**src/rtl/register_write_queue.sv**
```systemverilog
// Write-back queue feeding register file port 3: FIFO of (selector, value), one retire per clock, forwarding lookups.
// Define REG_WRITE_QUEUE_BYPASS_EN to let a request skip the empty FIFO straight into the output stage.
module register_write_queue #(
  parameter int DEPTH = 4,
  localparam int PTR_W = $clog2(DEPTH)
) (
  input  logic             clock,
  input  logic             reset,
  input  logic             in_valid,
  output logic             in_ready,
  input  logic [4:0]       in_selector,
  input  logic [31:0]      in_value,
  input  logic             hold,
  output logic             write_enable_3,
  output logic [4:0]       selector_3,
  output logic [31:0]      value_3,
  input  logic [4:0]       lookup_selector_1,
  input  logic [4:0]       lookup_selector_2,
  output logic             lookup_hit_1,
  output logic             lookup_hit_2,
  output logic [31:0]      lookup_value_1,
  output logic [31:0]      lookup_value_2,
  output logic [PTR_W:0]   count,
  output logic             full,
  output logic             empty
);

  logic [4:0]       sel_mem_q [DEPTH];
  logic [31:0]      val_mem_q [DEPTH];
  logic [PTR_W-1:0] wr_ptr_q, wr_ptr_d, rd_ptr_q, rd_ptr_d;
  logic [PTR_W:0]   count_q, count_d;
  logic             we_q, we_d;
  logic [4:0]       sel_q, sel_d;
  logic [31:0]      val_q, val_d;
  logic             push, enq, pop, bypass;

  assign full           = (count_q == (PTR_W+1)'(DEPTH));
  assign empty          = (count_q == '0);
  assign in_ready       = !full;
  assign count          = count_q;
  assign write_enable_3 = we_q;
  assign selector_3     = sel_q;
  assign value_3        = val_q;

  assign push = in_valid && in_ready;
  assign pop  = !empty && !hold;
`ifdef REG_WRITE_QUEUE_BYPASS_EN
  assign bypass = empty && !hold && in_valid && (in_selector != 5'd0);
`else
  assign bypass = 1'b0;
`endif
  // Writes to $0 are accepted but dropped since that register is hard-wired.
  assign enq = push && (in_selector != 5'd0) && !bypass;

  always_comb begin
    wr_ptr_d = wr_ptr_q;
    rd_ptr_d = rd_ptr_q;
    count_d  = count_q;
    we_d     = 1'b0;
    sel_d    = sel_q;
    val_d    = val_q;
    if (enq) wr_ptr_d = wr_ptr_q + 1'b1;
    if (pop) begin
      rd_ptr_d = rd_ptr_q + 1'b1;
      we_d     = 1'b1;
      sel_d    = sel_mem_q[rd_ptr_q];
      val_d    = val_mem_q[rd_ptr_q];
    end else if (bypass) begin
      we_d  = 1'b1;
      sel_d = in_selector;
      val_d = in_value;
    end
    case ({enq, pop})
      2'b10:   count_d = count_q + 1'b1;
      2'b01:   count_d = count_q - 1'b1;
      default: count_d = count_q;
    endcase
  end

  always_ff @(posedge clock or posedge reset) begin
    if (reset) begin
      wr_ptr_q <= '0;
      rd_ptr_q <= '0;
      count_q  <= '0;
      we_q     <= 1'b0;
      sel_q    <= '0;
      val_q    <= '0;
    end else begin
      wr_ptr_q <= wr_ptr_d;
      rd_ptr_q <= rd_ptr_d;
      count_q  <= count_d;
      we_q     <= we_d;
      sel_q    <= sel_d;
      val_q    <= val_d;
    end
  end

  // Storage needs no reset: entries outside [rd_ptr, rd_ptr+count) are never observed.
  always_ff @(posedge clock) begin
    if (enq) begin
      sel_mem_q[wr_ptr_q] <= in_selector;
      val_mem_q[wr_ptr_q] <= in_value;
    end
  end

  // Scan oldest to newest so the youngest match overwrites older ones.
  function automatic logic [32:0] lookup(input logic [4:0] s);
    logic [32:0]      r;
    logic [PTR_W-1:0] idx;
    r = '0;
    if (s != 5'd0) begin
      if (we_q && (sel_q == s)) r = {1'b1, val_q};
      for (int i = 0; i < DEPTH; i++) begin
        idx = rd_ptr_q + PTR_W'(i);
        if (((PTR_W+1)'(i) < count_q) && (sel_mem_q[idx] == s)) r = {1'b1, val_mem_q[idx]};
      end
    end
    return r;
  endfunction

  always_comb begin
    {lookup_hit_1, lookup_value_1} = lookup(lookup_selector_1);
    {lookup_hit_2, lookup_value_2} = lookup(lookup_selector_2);
  end

endmodule

```
**config.mk**
```make
export PLATFORM = ihp-sg13g2
export DESIGN_NAME = register_write_queue
export DESIGN_NICKNAME = d
export VERILOG_FILES = /design/src/rtl/register_write_queue.sv
export SDC_FILE = /design/constraint.sdc
export NUM_CORES = 1
export LEC_CHECK = 0
export BUFFER_PORTS_ARGS = -buffer_cell sg13g2_buf_2
export CAP_MARGIN = 20
export CORE_ASPECT_RATIO = 0.5
export CORE_MARGIN = 24
export CORE_UTILIZATION = 55
export CTS_CLUSTER_SIZE = 8
export DETAILED_ROUTE_END_ITERATION = 12
export PLACE_DENSITY = 0.85
export SETUP_SLACK_MARGIN = 0.2
export SLEW_MARGIN = 20
export SYNTH_ARGS = -nofsm -noshare
export SYNTH_HDL_FRONTEND = slang
export SYNTH_SLANG_ARGS = --single-unit
```
**constraint.sdc**
```tcl
create_clock -name clock -period 1.7 [get_ports clock]
set_input_delay 0.17 -clock clock [delete_from_list [all_inputs] [get_ports clock]]
set_output_delay 0.17 -clock clock [all_outputs]
set_load 0.01 [all_outputs]
```
Word level (Yosys, flattened, before mapping) --
Memory sizes are Yosys's and may differ from the RTL's. Cells that the tools add are included.
Storage, ports and cells: register bits 45, memory bits (writable) 148, output and inout port bits 110, memories kept 2
Memories:
- val_mem_q | words 4, width 32, rd ports 4, clocked after memory_dff 0, write ports 1, RTL line 29 | logic [31:0] val_mem_q [DEPTH];
- sel_mem_q | words 4, width 5, rd ports 4, clocked after memory_dff 0, write ports 1, RTL line 28 | logic [4:0] sel_mem_q [DEPTH];
Operators by class: reduce and logical (&&, ||, !) cells 21, mux-type cells 18, add/sub/neg operators 6, equality and inequality tests 13, magnitude comparators 4
Operators by type and width (count):
- $mux 33 | 12
- $eq 5x5->1 | 10
- $mux 32 | 1
- $reduce_bool 5->1 | 3
- $logic_and 1x1->1 | 13
- $lt 1x3->1 const A | 2
- $lt 2x3->1 const A | 2
- $pmux 3 s2 | 1
- $mux 5 | 1
- $add 2x1->2 const B | 2
- $add 2x2->2 const B | 2
- $add 3x1->3 const B | 1
- $eq 3x3->1 const B | 1
- $logic_not 1->1 | 3
- $logic_not 3->1 | 1
- $mux 1 | 3
- $sub 3x1->3 const B | 1
- $eq 2x1->1 const B | 1
- $eq 2x2->1 const B | 1
- $reduce_bool 2->1 | 1

Depth between registers and ports, before layout --
Gate-level depths: netlist (run 1).
depth in word-level cells 8, gate-level depth with buffers 12, mapped depth without buffers 7

Worst setup path after synthesis (run 1) --
No wires, ideal clock.
path type register -> output, from register rd_ptr_q[0], to output port lookup_value_2[10], arrival time 1.497 ns, required time 1.530 ns, slack 0.033 ns, cell stages (with the launch flop) 9, path through dfrbpq_1 > buf_16 > buf_16 > buf_16 > buf_2 > buf_1 > mux4_1 > a22oi_1 > o21ai_1
Between the ends: cells in the longest elaborated chain, start to end 8, elaborated cells on any way between the ends 18
RTL lines:
- from (decl) | RTL line 30 | logic [PTR_W-1:0] wr_ptr_q, wr_ptr_d, rd_ptr_q, rd_ptr_d;
- from (signal assigned) | RTL line 90 | rd_ptr_q <= rd_ptr_d;
- $add 2x1->2 / $mem_v2 4x5 (equally long branches)
- $mem_v2 4x5 / $eq 5x5->1 (equally long branches)
- $eq 5x5->1 / $logic_and 1x1->1 (equally long branches) | RTL line 115 | if (((PTR_W+1)'(i) < count_q) && (sel_mem_q[idx] == s)) r = {1'b1, val_mem_q[idx]};
- $logic_and 1x1->1 / $mux 33 (equally long branches) | RTL line 115
- $mux 33 (2 in series) | RTL line 115
- $mux 33 (*) | RTL line 115
- $mux 33 (*) | RTL line 111 | if (s != 5'd0) begin
- to (decl) | RTL line 22 | output logic [31:0] lookup_value_2,
Every way passes the cells marked *; elsewhere a longest branch is shown, timed or not.

Worst setup path after layout (run 1) --
from register rd_ptr_q[0], to output port lookup_value_2[0]
Same word-level chain as after synthesis.

==> out/metrics.cfg, run 1 <==
[run_status]
outcome = finished, violations left
violations = fanout limit, setup timing

[placed_design]
portBuffers = 160
gp_congestion = 0.5402
dp_hpwl_um = 46860

[setup_path]
startpoint_type = flop
reg2reg_slack_ns = 0
arrival_ns = 2.47
critPathKind = flop to primary output
endpoint_kind = primary output
max_stage_delay_ns = 0.30
cpMostUsedCell = buf_8
r2r_cells = 13
r2r-end = sel_mem_q[1][0]
cp_max_fo = 8
r2r-start = count[2]
path_buf_inv = 7
path_cells = buf_8, mux4_1, xor2_1, nor4_2, buf_1, a221oi_1, buf_2, buf_8, buf_8, o21ai_1, o21ai_1, buf_2, buf_8
required_ns = 1.53
slowest_stage = nor4_2
crit_family = buffers and inverters

[die]
die_area_um2 = 71150
core_area_um2 = 45080
rows = 39
fp.dieW_um = 354
io_pins = 161
start_util_pct = 57.13
taps = 0
chipHeight_um = 201

[sta]
hold_violations = 0
slew_headroom_pct = 85.24
slew_viol_final = 0
min_period_over_period_pct = 155.0
hold_ws_ns = 0.09168
fin_crit_ns = 2.635
max_freq_mhz = 379.4
setup_viol = 67
worstMarginPinSlew_ns = 0.3700
drv_fanout = 1
fin_ws_ns = -0.9355
rsz0062_at_grt = true
worst_clock_skew_ns = 0.01036

[power_and_ir_drop]
vdd_ir_drop_max_uv = 18840
p_leak_nw = 1153
p_per_area_nw_per_um2 = 1089
power.total_mw = 37.01

[clock_tree]
clk_path_buf_depth = 3
cts_tree = done
cts_buffers = 49
root_buffer = buf_16
cts.reportedPaths.clkPinSlew_ns = 0.02
cts_max_level = 5
cts_sinks = 193
clkLatencyLatePin_ns = 0.31

[hold_path]
hold_path.class = input port to flop
whs_endpoint = val_mem_q[1][4]
min_from = in_value[4]
min_path_cells = 2

[layout]
drive_gt1_share_pct = 27.72
syn_to_final_growth_pct = 31.96
fin_nets = 1732
insertedDiodeCount = 0

[route]
drt_iter0_markers = 3098
vias_per_cell = 9.429
wirelength_um = 98220
drcViolationCount = 0
drt_pass1_iterations = 5
vias = 15850
ant_nets = 0
post_drt_wl_per_cell_um = 58.43

[synth]
synth_top_area_share_pct = 36.72
yosysSeqAreaShare_pct = 36.72
syn_inst = 1234
ys_warn_count = 1
syn_area_um2 = 25750
ys_top_cells_by_area = dfrbpq_1, mux4_1, mux2_1
synth.ff_latch_count = 193
ys_types = 27
avgSynthCellArea_um2 = 20.87
synth_top_cell_by_area = dfrbpq_1

[global_routing]
track_usage_pct = 14.30
grt_pass1_wl_um = 115600
grt_pass1_vias = 13420
grt_max_degree = 17
antenna_found_initial = 0
overflow = 0

[job]
max-cap-violations = 0

## cell usage in the layout (no fill, tap or decap), types with 29 or more instances in the layout
master	count
tiehi	148
buf_1	150
a221oi_1	65
buf_4	34
buf_16	90
a22oi_1	64
dfrbpq_1	190
or2_1	29
buf_2	219
mux2_1	193
xor2_1	29
o21ai_1	132
buf_8	88
mux4_1	144
## worst register-to-register path, stage delays in order (launching register included)
cell	delay (ns)
dfrbpq_2	0.22
buf_2	0.11
buf_8	0.08
inv_8	0.03
or3_1	0.12
nand2_2	0.07
a21oi_2	0.13
buf_2	0.13
nand2_2	0.06
or2_2	0.22
buf_8	0.12
buf_1	0.07
buf_2	0.08
mux2_1	0.14
## worst max path at each step
stage	from	end	slack (ns)	cells after the start
5_1_grt	rd_ptr_q[1]	lookup_value_1[1]	-1.0	15
4_1_cts	rd_ptr_q[0]	lookup_value_2[17]	-0.61	11
2_1_floorplan	rd_ptr_q[0]	lookup_value_2[1]	0.15	11
6_report	rd_ptr_q[0]	lookup_value_2[0]	-0.94	13
3_3_place_gp	rd_ptr_q[1]	lookup_value_1[0]	-0.28	13
3_5_place_dp	rd_ptr_q[0]	lookup_value_2[11]	-0.35	12
## state kept, by name, indices dropped and copies added, names as in the netlist
name,flops
val_mem_q,128
value_3,32
sel_mem_q,20
selector_3,5
count,3
rd_ptr_q,2
wr_ptr_q,2
write_enable_3,1
## per-stage QoR
step | cells | setup TNS, ns | worst slack, ns | instance area, um2 | utilization (%)
after detailed placement | 1545 | -20.95 | -0.3507 | 28430 | 63.08
final | 1681 | -53.01 | -0.9355 | 33980 | 75.39
after CTS | 1626 | -36.29 | -0.6095 | 31680 | 70.29
after global routing | 1681 | -58.02 | -0.9957 | 33980 | 75.39
after floorplan | 1381 | 0 | 0.1510 | 26990 | -
after global placement | 1544 | -15.12 | -0.2775 | 28420 | 63.06
## area by class of cell
| class | instances | area (um2) |
|---|---|---|
| clock buffer | 50 | 2230 |
| clock inverter | 1 | 5.443 |
| fill | 1250 | 11100 |
| inverter | 8 | 56.25 |
| multi-input combinational | 750 | 13660 |
| sequential | 193 | 9460 |
| tie | 148 | 1074 |
| timing repair buffer | 531 | 7497 |
## cells by family (layout without fill, tap and decap cells)
| logic type | count (synthesis) | after routing | share of synthesized area, % |
|---|---|---|---|
| AOI/OAI and AO/OA | 266 | 266 | 11.19 |
| xor gates and xnor gates | 56 | 56 | 3.157 |
| buffers and inverters | 290 | 590 | 10.85 |
| DFF | 193 | 193 | 36.72 |
| muxes | 337 | 337 | 34.91 |
| other | 1 | 148 | 0.02819 |
| and+or+nand+nor | 91 | 91 | 3.150 |
## layer usage
metal   vias up  GRT usage (%)  routed length (um)
Metal2     7512          36.85               39140
Metal3     2419          18.63               36320
Metal4      255          4.497               21470
Metal1     5664              -                   -
Metal5        -        0.05210                1292
## report_power, final
| part | switching [mW] | internal (mW) |
|---|---|---|
| sequential | 2.43 | 9.38 |
| clock | 1.94 | 4.19 |
| combinational | 9.05 | 10.0 |
## Yosys cell counts, drive strengths merged
library cell and count:
mux4 144, mux2 193, a22oi 64, o21ai 132
and2 2, nor3 9, xor2 29, or2 30
tiehi 1, nor4 8, buf 282, a21oi 5
or3 1, nand2 8, nand4 5, nand2b 3
nor2b 5, a221oi 65, xnor2 27, nor2 15
nand3 5, inv 8, dfrbpq 193
## timing repair
item | CTS | global route
setup buffers | 30 | 55
hold buffers | 0 | 0
pin swaps | 55 | 83
endpoints found under the setup margin | 218 | 210
resized for setup | 125 | 194
endpoints found under the hold margin | 0 | 0
Power figures use the tool's default switching activity.
==> run 2: changes to the inputs <==
--- a/config.mk
+++ b/config.mk
@@ -5,6 +5,7 @@
 export SDC_FILE = /design/constraint.sdc
 export NUM_CORES = 1
 export LEC_CHECK = 0
+export ABC_AREA = 1
 export BUFFER_PORTS_ARGS = -buffer_cell sg13g2_buf_2
 export CAP_MARGIN = 20
 export CORE_ASPECT_RATIO = 0.5
==> run 2 against run 1 <==
The run still ends with fanout limit, setup timing unresolved; worst hold slack improved by 0.020 ns; die area rose by 6.9%; power rose by 1.6%; combinational power rose by 12%; register-to-register slack got worse by 0.84 ns; area after synthesis rose by 8.5%; via count rose by 26%; critical path type is now flop to flop; largest cell class unchanged.
==> out/metrics.cfg, run 2 <==
[run_status]
outcome = finished, violations left
violations = fanout limit, setup timing

[layout]
final_cell_mix = nand2_1, o21ai_1, buf_1, buf_2, inv_1
fin_nets = 3067
multiInputGateArea_um2 = 15970
layout_commonest_cell = nand2_1
syn_to_final_growth_pct = 40.72
insertedDiodeCount = 0
regMostFlops = val_mem_q
seq_area_um2 = 9458
drive_gt1_share_pct = 27.66
postLayoutCellArea_um2 = 39310
largest_reg_flops = 128
final_cells = 3015
fill_cells = 1716

[power_and_ir_drop]
p_leak_nw = 1086
power.share.clock_pct = 15.8
p_comb_share_pct = 56.7
vdd_ir_drop_max_uv = 51620
p_per_area_nw_per_um2 = 956.4
power.total_mw = 37.59
cell_internal_pwr_mw = 22.43
switchingPower_mw = 15.17
p_seq_share_pct = 27.5
p_sw_share_pct = 40.34

[sta]
drv_fanout = 1
hold_violations = 0
worst_clock_skew_ns = 0.02118
fin_ws_ns = -0.8355
min_period_over_period_pct = 149.1
setup_viol = 68
rsz0062_at_grt = true
worstMarginPinSlew_ns = 0.2988
fin_crit_ns = 2.536
slew_viol_final = 0
slew_headroom_pct = 88.08
max_freq_mhz = 394.4

[route]
drt_iter0_markers = 2228
wirelength_um = 89990
vias = 19990
drt_pass1_iterations = 5
vias_per_cell = 6.630
drcViolationCount = 0
post_drt_wl_per_cell_um = 29.85
ant_nets = 0

[setup_path]
cp_max_fo = 5
cp-endpoint = selector_3[2]
r2r_cells = 30
r2r-start = rd_ptr_q[0]
cpMostUsedCell = buf_1
slowest_stage = dfrbpq_2
cp-startpoint = rd_ptr_q[0]
arrival_ns = 2.73
reg2reg_slack_ns = -0.84
r2r-end = selector_3[2]
endpoint_kind = flop
critPathKind = flop to flop
required_ns = 1.89
startpoint_type = flop
max_stage_delay_ns = 0.23

[die]
core_area_um2 = 49320
taps = 0
start_util_pct = 56.63
chipHeight_um = 207.4
rows = 41
die_area_um2 = 76030
io_pins = 161
fp.dieW_um = 366.7

[placed_design]
dp_hpwl_um = 54700
placedInstanceArea_um2 = 32980
portBuffers = 160
dp.cells = 2859
place_ws_ns = -0.3224
gp_congestion = 0.4936

[synth]
synth.ff_latch_count = 193
synth_most_common_cell = nand2_1
yosysSeqAreaShare_pct = 33.85
ys.flop_type = dfrbpq_1
syn_inst = 2292
synth_top_cell_by_area = dfrbpq_1
avgSynthCellArea_um2 = 12.19
synth_top_area_share_pct = 33.85
syn_area_um2 = 27930
ys_types = 35
ys_top_cells_by_area = dfrbpq_1, nand2_1, o21ai_1
ys_warn_count = 1
netlist_top_cells_count = nand2_1, o21ai_1, a21oi_1

[clock_tree]
root_buffer = buf_16
cts_tree = done
clkLatencyLatePin_ns = 0.31
cts.reportedPaths.clkPinSlew_ns = 0.03
postCtsHoldBufs = 0
clk_path_buf_depth = 3
cts_sinks = 193
cts_buffers = 49
cts_max_level = 5

[global_routing]
overflow = 0
grt_pass1_vias = 16530
grt_max_degree = 17
track_usage_pct = 13.02
grt_pass1_wl_um = 116300
antenna_found_initial = 0

[hold_path]
hold_path.class = input port to flop
min_path_cells = 3

[job]
max-cap-violations = 0

[run 2: changes by cell type after synthesis, moves of 40 or more]
cell and delta:
nand2_1 +596, a21oi_1 +253, o21ai_1 +209, inv_1 +194
mux2_1 -185, nor2_1 +181, mux4_1 -144, buf_1 -123
a221oi_1 -63, a22oi_1 -62, nand3_1 +59, a21oi_2 +51
a21o_1 +40
[run 2: stage by stage]
stage,hold slack (ns),util (%),TNS [ns]
final,0.1117,79.69,-50.76
after global routing,0.05804,79.69,-60.90
after CTS,0.08266,75.13,-32.31
after detailed placement,0.2805,66.86,-13.91
after global placement,0.2765,66.85,-9.517
after floorplan,0.2673,-,0
[run 2: repair_timing]
item	in CTS	in global routing
hold endpoints to repair	0	0
setup endpoints to repair	207	236
pin swaps	83	69
gates resized for setup	194	281
setup buffers	61	45
[run 2: logic make-up after synthesis]
family	share of synthesized area, %
AOI/OAI and AO/OA	24.11
xor gates and xnor gates	2.027
buffers and inverters	13.29
DFF	33.85
muxes	0.5197
other	0.02598
and+or+nand+nor	26.18
[run 2: critical path: cells and delay by family (launching register included)]
kind	cells	cell delay (ns)
flip-flops	1	0.23
buffers and inverters	26	1.85
AO/OA/AOI/OAI	1	0.05
AND/OR/NAND/NOR	3	0.27
[run 2: worst min-delay path by stage]
stage / from / endpoint / slack, ns
final: in_value[31] / val_mem_q[3][31] / 0.11
after floorplan: val_mem_q[0][0] / val_mem_q[0][0] / 0.27
after global placement: val_mem_q[2][18] / val_mem_q[2][18] / 0.28
after detailed placement: val_mem_q[2][24] / val_mem_q[2][24] / 0.28
after CTS: in_value[31] / val_mem_q[1][31] / 0.08
after global routing: in_value[31] / val_mem_q[3][31] / 0.06
[run 2: layer usage]
| metal | GRT usage, % | wire, um |
|---|---|---|
| Metal5 | 0 | 293 |
| Metal4 | 2.726 | 17060 |
| Metal3 | 15.07 | 28110 |
| Metal2 | 37.14 | 44530 |
[run 2: power groups by stage]
stage	clock (mW)	combinational [mW]	sequential, mW
finish	5.95	21.3	10.3
global route	6.16	22.6	10.5
CTS	5.90	17.3	10.2
detailed placement	0	15.7	10.2
global placement	0	15.2	10.1
floorplan	0	10.6	9.90
[run 2: final cells by class]
type | count | share of cell area, %
sequential | 193 | 24.06
inverter | 210 | 3.125
clock inverter | 1 | 0.01385
multi-input combinational | 1696 | 40.64
tie | 148 | 2.733
clock buffer | 49 | 5.655
timing repair buffer | 718 | 23.77
==> run 3: changes to the inputs <==
--- a/config.mk
+++ b/config.mk
@@ -6,14 +6,14 @@
 export NUM_CORES = 1
 export LEC_CHECK = 0
 export ABC_AREA = 1
-export BUFFER_PORTS_ARGS = -buffer_cell sg13g2_buf_2
 export CAP_MARGIN = 20
-export CORE_ASPECT_RATIO = 0.5
+export CORE_ASPECT_RATIO = 0.7
 export CORE_MARGIN = 24
-export CORE_UTILIZATION = 55
+export CORE_UTILIZATION = 30
 export CTS_CLUSTER_SIZE = 8
 export DETAILED_ROUTE_END_ITERATION = 12
-export PLACE_DENSITY = 0.85
+export DONT_BUFFER_PORTS = 1
+export PLACE_DENSITY = 0.53
 export SETUP_SLACK_MARGIN = 0.2
 export SLEW_MARGIN = 20
 export SYNTH_ARGS = -nofsm -noshare
==> run 3 against run 2 <==
The flow still finishes with violations (fanout limit, setup timing); critical path depth unchanged; cell area fell by 6.1%; power fell by 5.9%; clock power about the same.
==> out/metrics.cfg, run 3 (same netlist as run 2, synthesis figures left out) <==
[run_status]
outcome = finished, violations left
violations = fanout limit, setup timing

[layout]
insertedDiodeCount = 0
drive_gt1_share_pct = 20.81
postLayoutCellArea_um2 = 36900
regMostFlops = val_mem_q
fill_cells = 5793
layout_commonest_cell = nand2_1
syn_to_final_growth_pct = 32.10
final_cell_mix = nand2_1, buf_1, o21ai_1, inv_1, a21oi_1
fin_nets = 2964
largest_reg_flops = 128
final_cells = 2912

[route]
wirelength_um = 85460
drcViolationCount = 0
ant_nets = 0
drt_pass1_iterations = 5
drt_iter0_markers = 909
vias_per_cell = 5.778
vias = 16830
post_drt_wl_per_cell_um = 29.35

[setup_path]
cpMostUsedCell = buf_1
startpoint_type = flop
slowest_stage = dfrbpq_2
arrival_ns = 2.55
crit_family = buffers and inverters
r2r-start = rd_ptr_q[0]
max_stage_delay_ns = 0.23
r2r-end = selector_3[3]
cp_max_fo = 5
required_ns = 1.89
reg2reg_slack_ns = -0.66
path_buf_inv = 26
r2r_cells = 30
endpoint_kind = flop
critPathKind = flop to flop

[global_routing]
grt_pass1_wl_um = 122400
overflow = 0
grt_max_degree = 17
grt_pass1_vias = 16880
track_usage_pct = 8.609
antenna_found_initial = 0

[sta]
slew_headroom_pct = 86.03
worst_clock_skew_ns = 0.01231
worstMarginPinSlew_ns = 0.3502
fin_ws_ns = -0.6638
max_freq_mhz = 423.0
setup_viol = 68
hold_violations = 0
hold_ws_ns = 0.05604
fin_crit_ns = 2.364
min_period_over_period_pct = 139.0
slew_viol_final = 0
drv_fanout = 1
rsz0062_at_grt = true

[hold_path]
hold_path.class = input port to flop
min_path_cells = 2
whs_endpoint = val_mem_q[0][15]
min_from = in_value[15]

[clock_tree]
clk_path_buf_depth = 3
cts.reportedPaths.clkPinSlew_ns = 0.03
root_buffer = buf_16
cts_sinks = 193
cts_tree = done
cts_max_level = 5
clkLatencyLatePin_ns = 0.31
cts_buffers = 49

[die]
core_area_um2 = 90890
start_util_pct = 30.73
chipHeight_um = 303.3
rows = 66
die_area_um2 = 125200
fp.dieW_um = 412.7
taps = 0
io_pins = 161

[placed_design]
portBuffers = 0
place_ws_ns = -0.3462
dp_hpwl_um = 70210
dp.cells = 2750
gp_congestion = 0.5229
placedInstanceArea_um2 = 31670

[power_and_ir_drop]
p_leak_nw = 3636
p_per_area_nw_per_um2 = 959.0
vdd_ir_drop_max_uv = 24040
power.total_mw = 35.38

[job]
max-cap-violations = 0

run 3: cell types whose count changed in the layout (fill, tap and decap cells not counted), sizes merged:
cell         delta
buf           -114
dlygate4sd3    +11
run 3: final cells by class:
class	count	area, um2	share of cell area (%)
clock buffer	49	2223	6.024
timing repair buffer	615	7183	19.47
tie	148	1074	2.911
sequential	193	9462	25.65
multi-input combinational	1696	15730	42.63
inverter	210	1219	3.305
clock inverter	1	5.443	0.01475
run 3: how the worst max path moves through the flow:
| stage | to | slack, ns | startpoint | cells past startpoint |
|---|---|---|---|---|
| 6_report | selector_3[3] | -0.66 | rd_ptr_q[0] | 30 |
| 5_1_grt | selector_3[3] | -0.82 | rd_ptr_q[0] | 30 |
| 4_1_cts | lookup_value_2[3] | -0.49 | rd_ptr_q[0] | 17 |
| 3_5_place_dp | lookup_value_1[10] | -0.35 | rd_ptr_q[0] | 12 |
| 3_3_place_gp | lookup_value_1[10] | -0.34 | rd_ptr_q[0] | 12 |
| 2_1_floorplan | lookup_value_1[18] | 0.09 | rd_ptr_q[0] | 16 |
run 3: through the flow:
step / setup TNS, ns / util, %
after detailed placement: -14.27 / 34.85
after CTS: -31.58 / 39.32
after global routing: -47.83 / 40.59
after global placement: -12.29 / 34.84
final: -34.90 / 40.59
after floorplan: 0 / -
run 3: timing repair:
action / in CTS / in global routing
gates resized for setup: 207 / 139
hold buffers: 11 / 0
setup buffers: 68 / 33
pin swaps: 110 / 85
hold endpoints to repair: 34 / 0
endpoints found under the setup margin: 199 / 200
run 3: power breakdown:
| part | switching (mW) | internal (mW) | total, mW |
|---|---|---|---|
| Clock | 1.77 | 4.18 | 5.96 |
| Combinational | 11.3 | 7.60 | 18.9 |
| Sequential | 1.45 | 9.10 | 10.6 |
run 3: layer usage:
| metal | global-route usage, % | routed length, um | vias to the layer above |
|---|---|---|---|
| Metal1 | - | - | 8602 |
| Metal3 | 16.88 | 45050 | 492 |
| Metal4 | 0.04656 | 2716 | 8 |
| Metal5 | 0 | 100 | - |
| Metal2 | 17.46 | 37590 | 7723 |
run 3: worst reg2reg max path, delay by kind of cell, from the launching register on:
family                 cells  stage delay, ns
buffers and inverters     26            1.74
AND/OR/NAND/NOR            3            0.24
flip-flops                 1            0.23
AO/OA/AOI/OAI              1            0.05
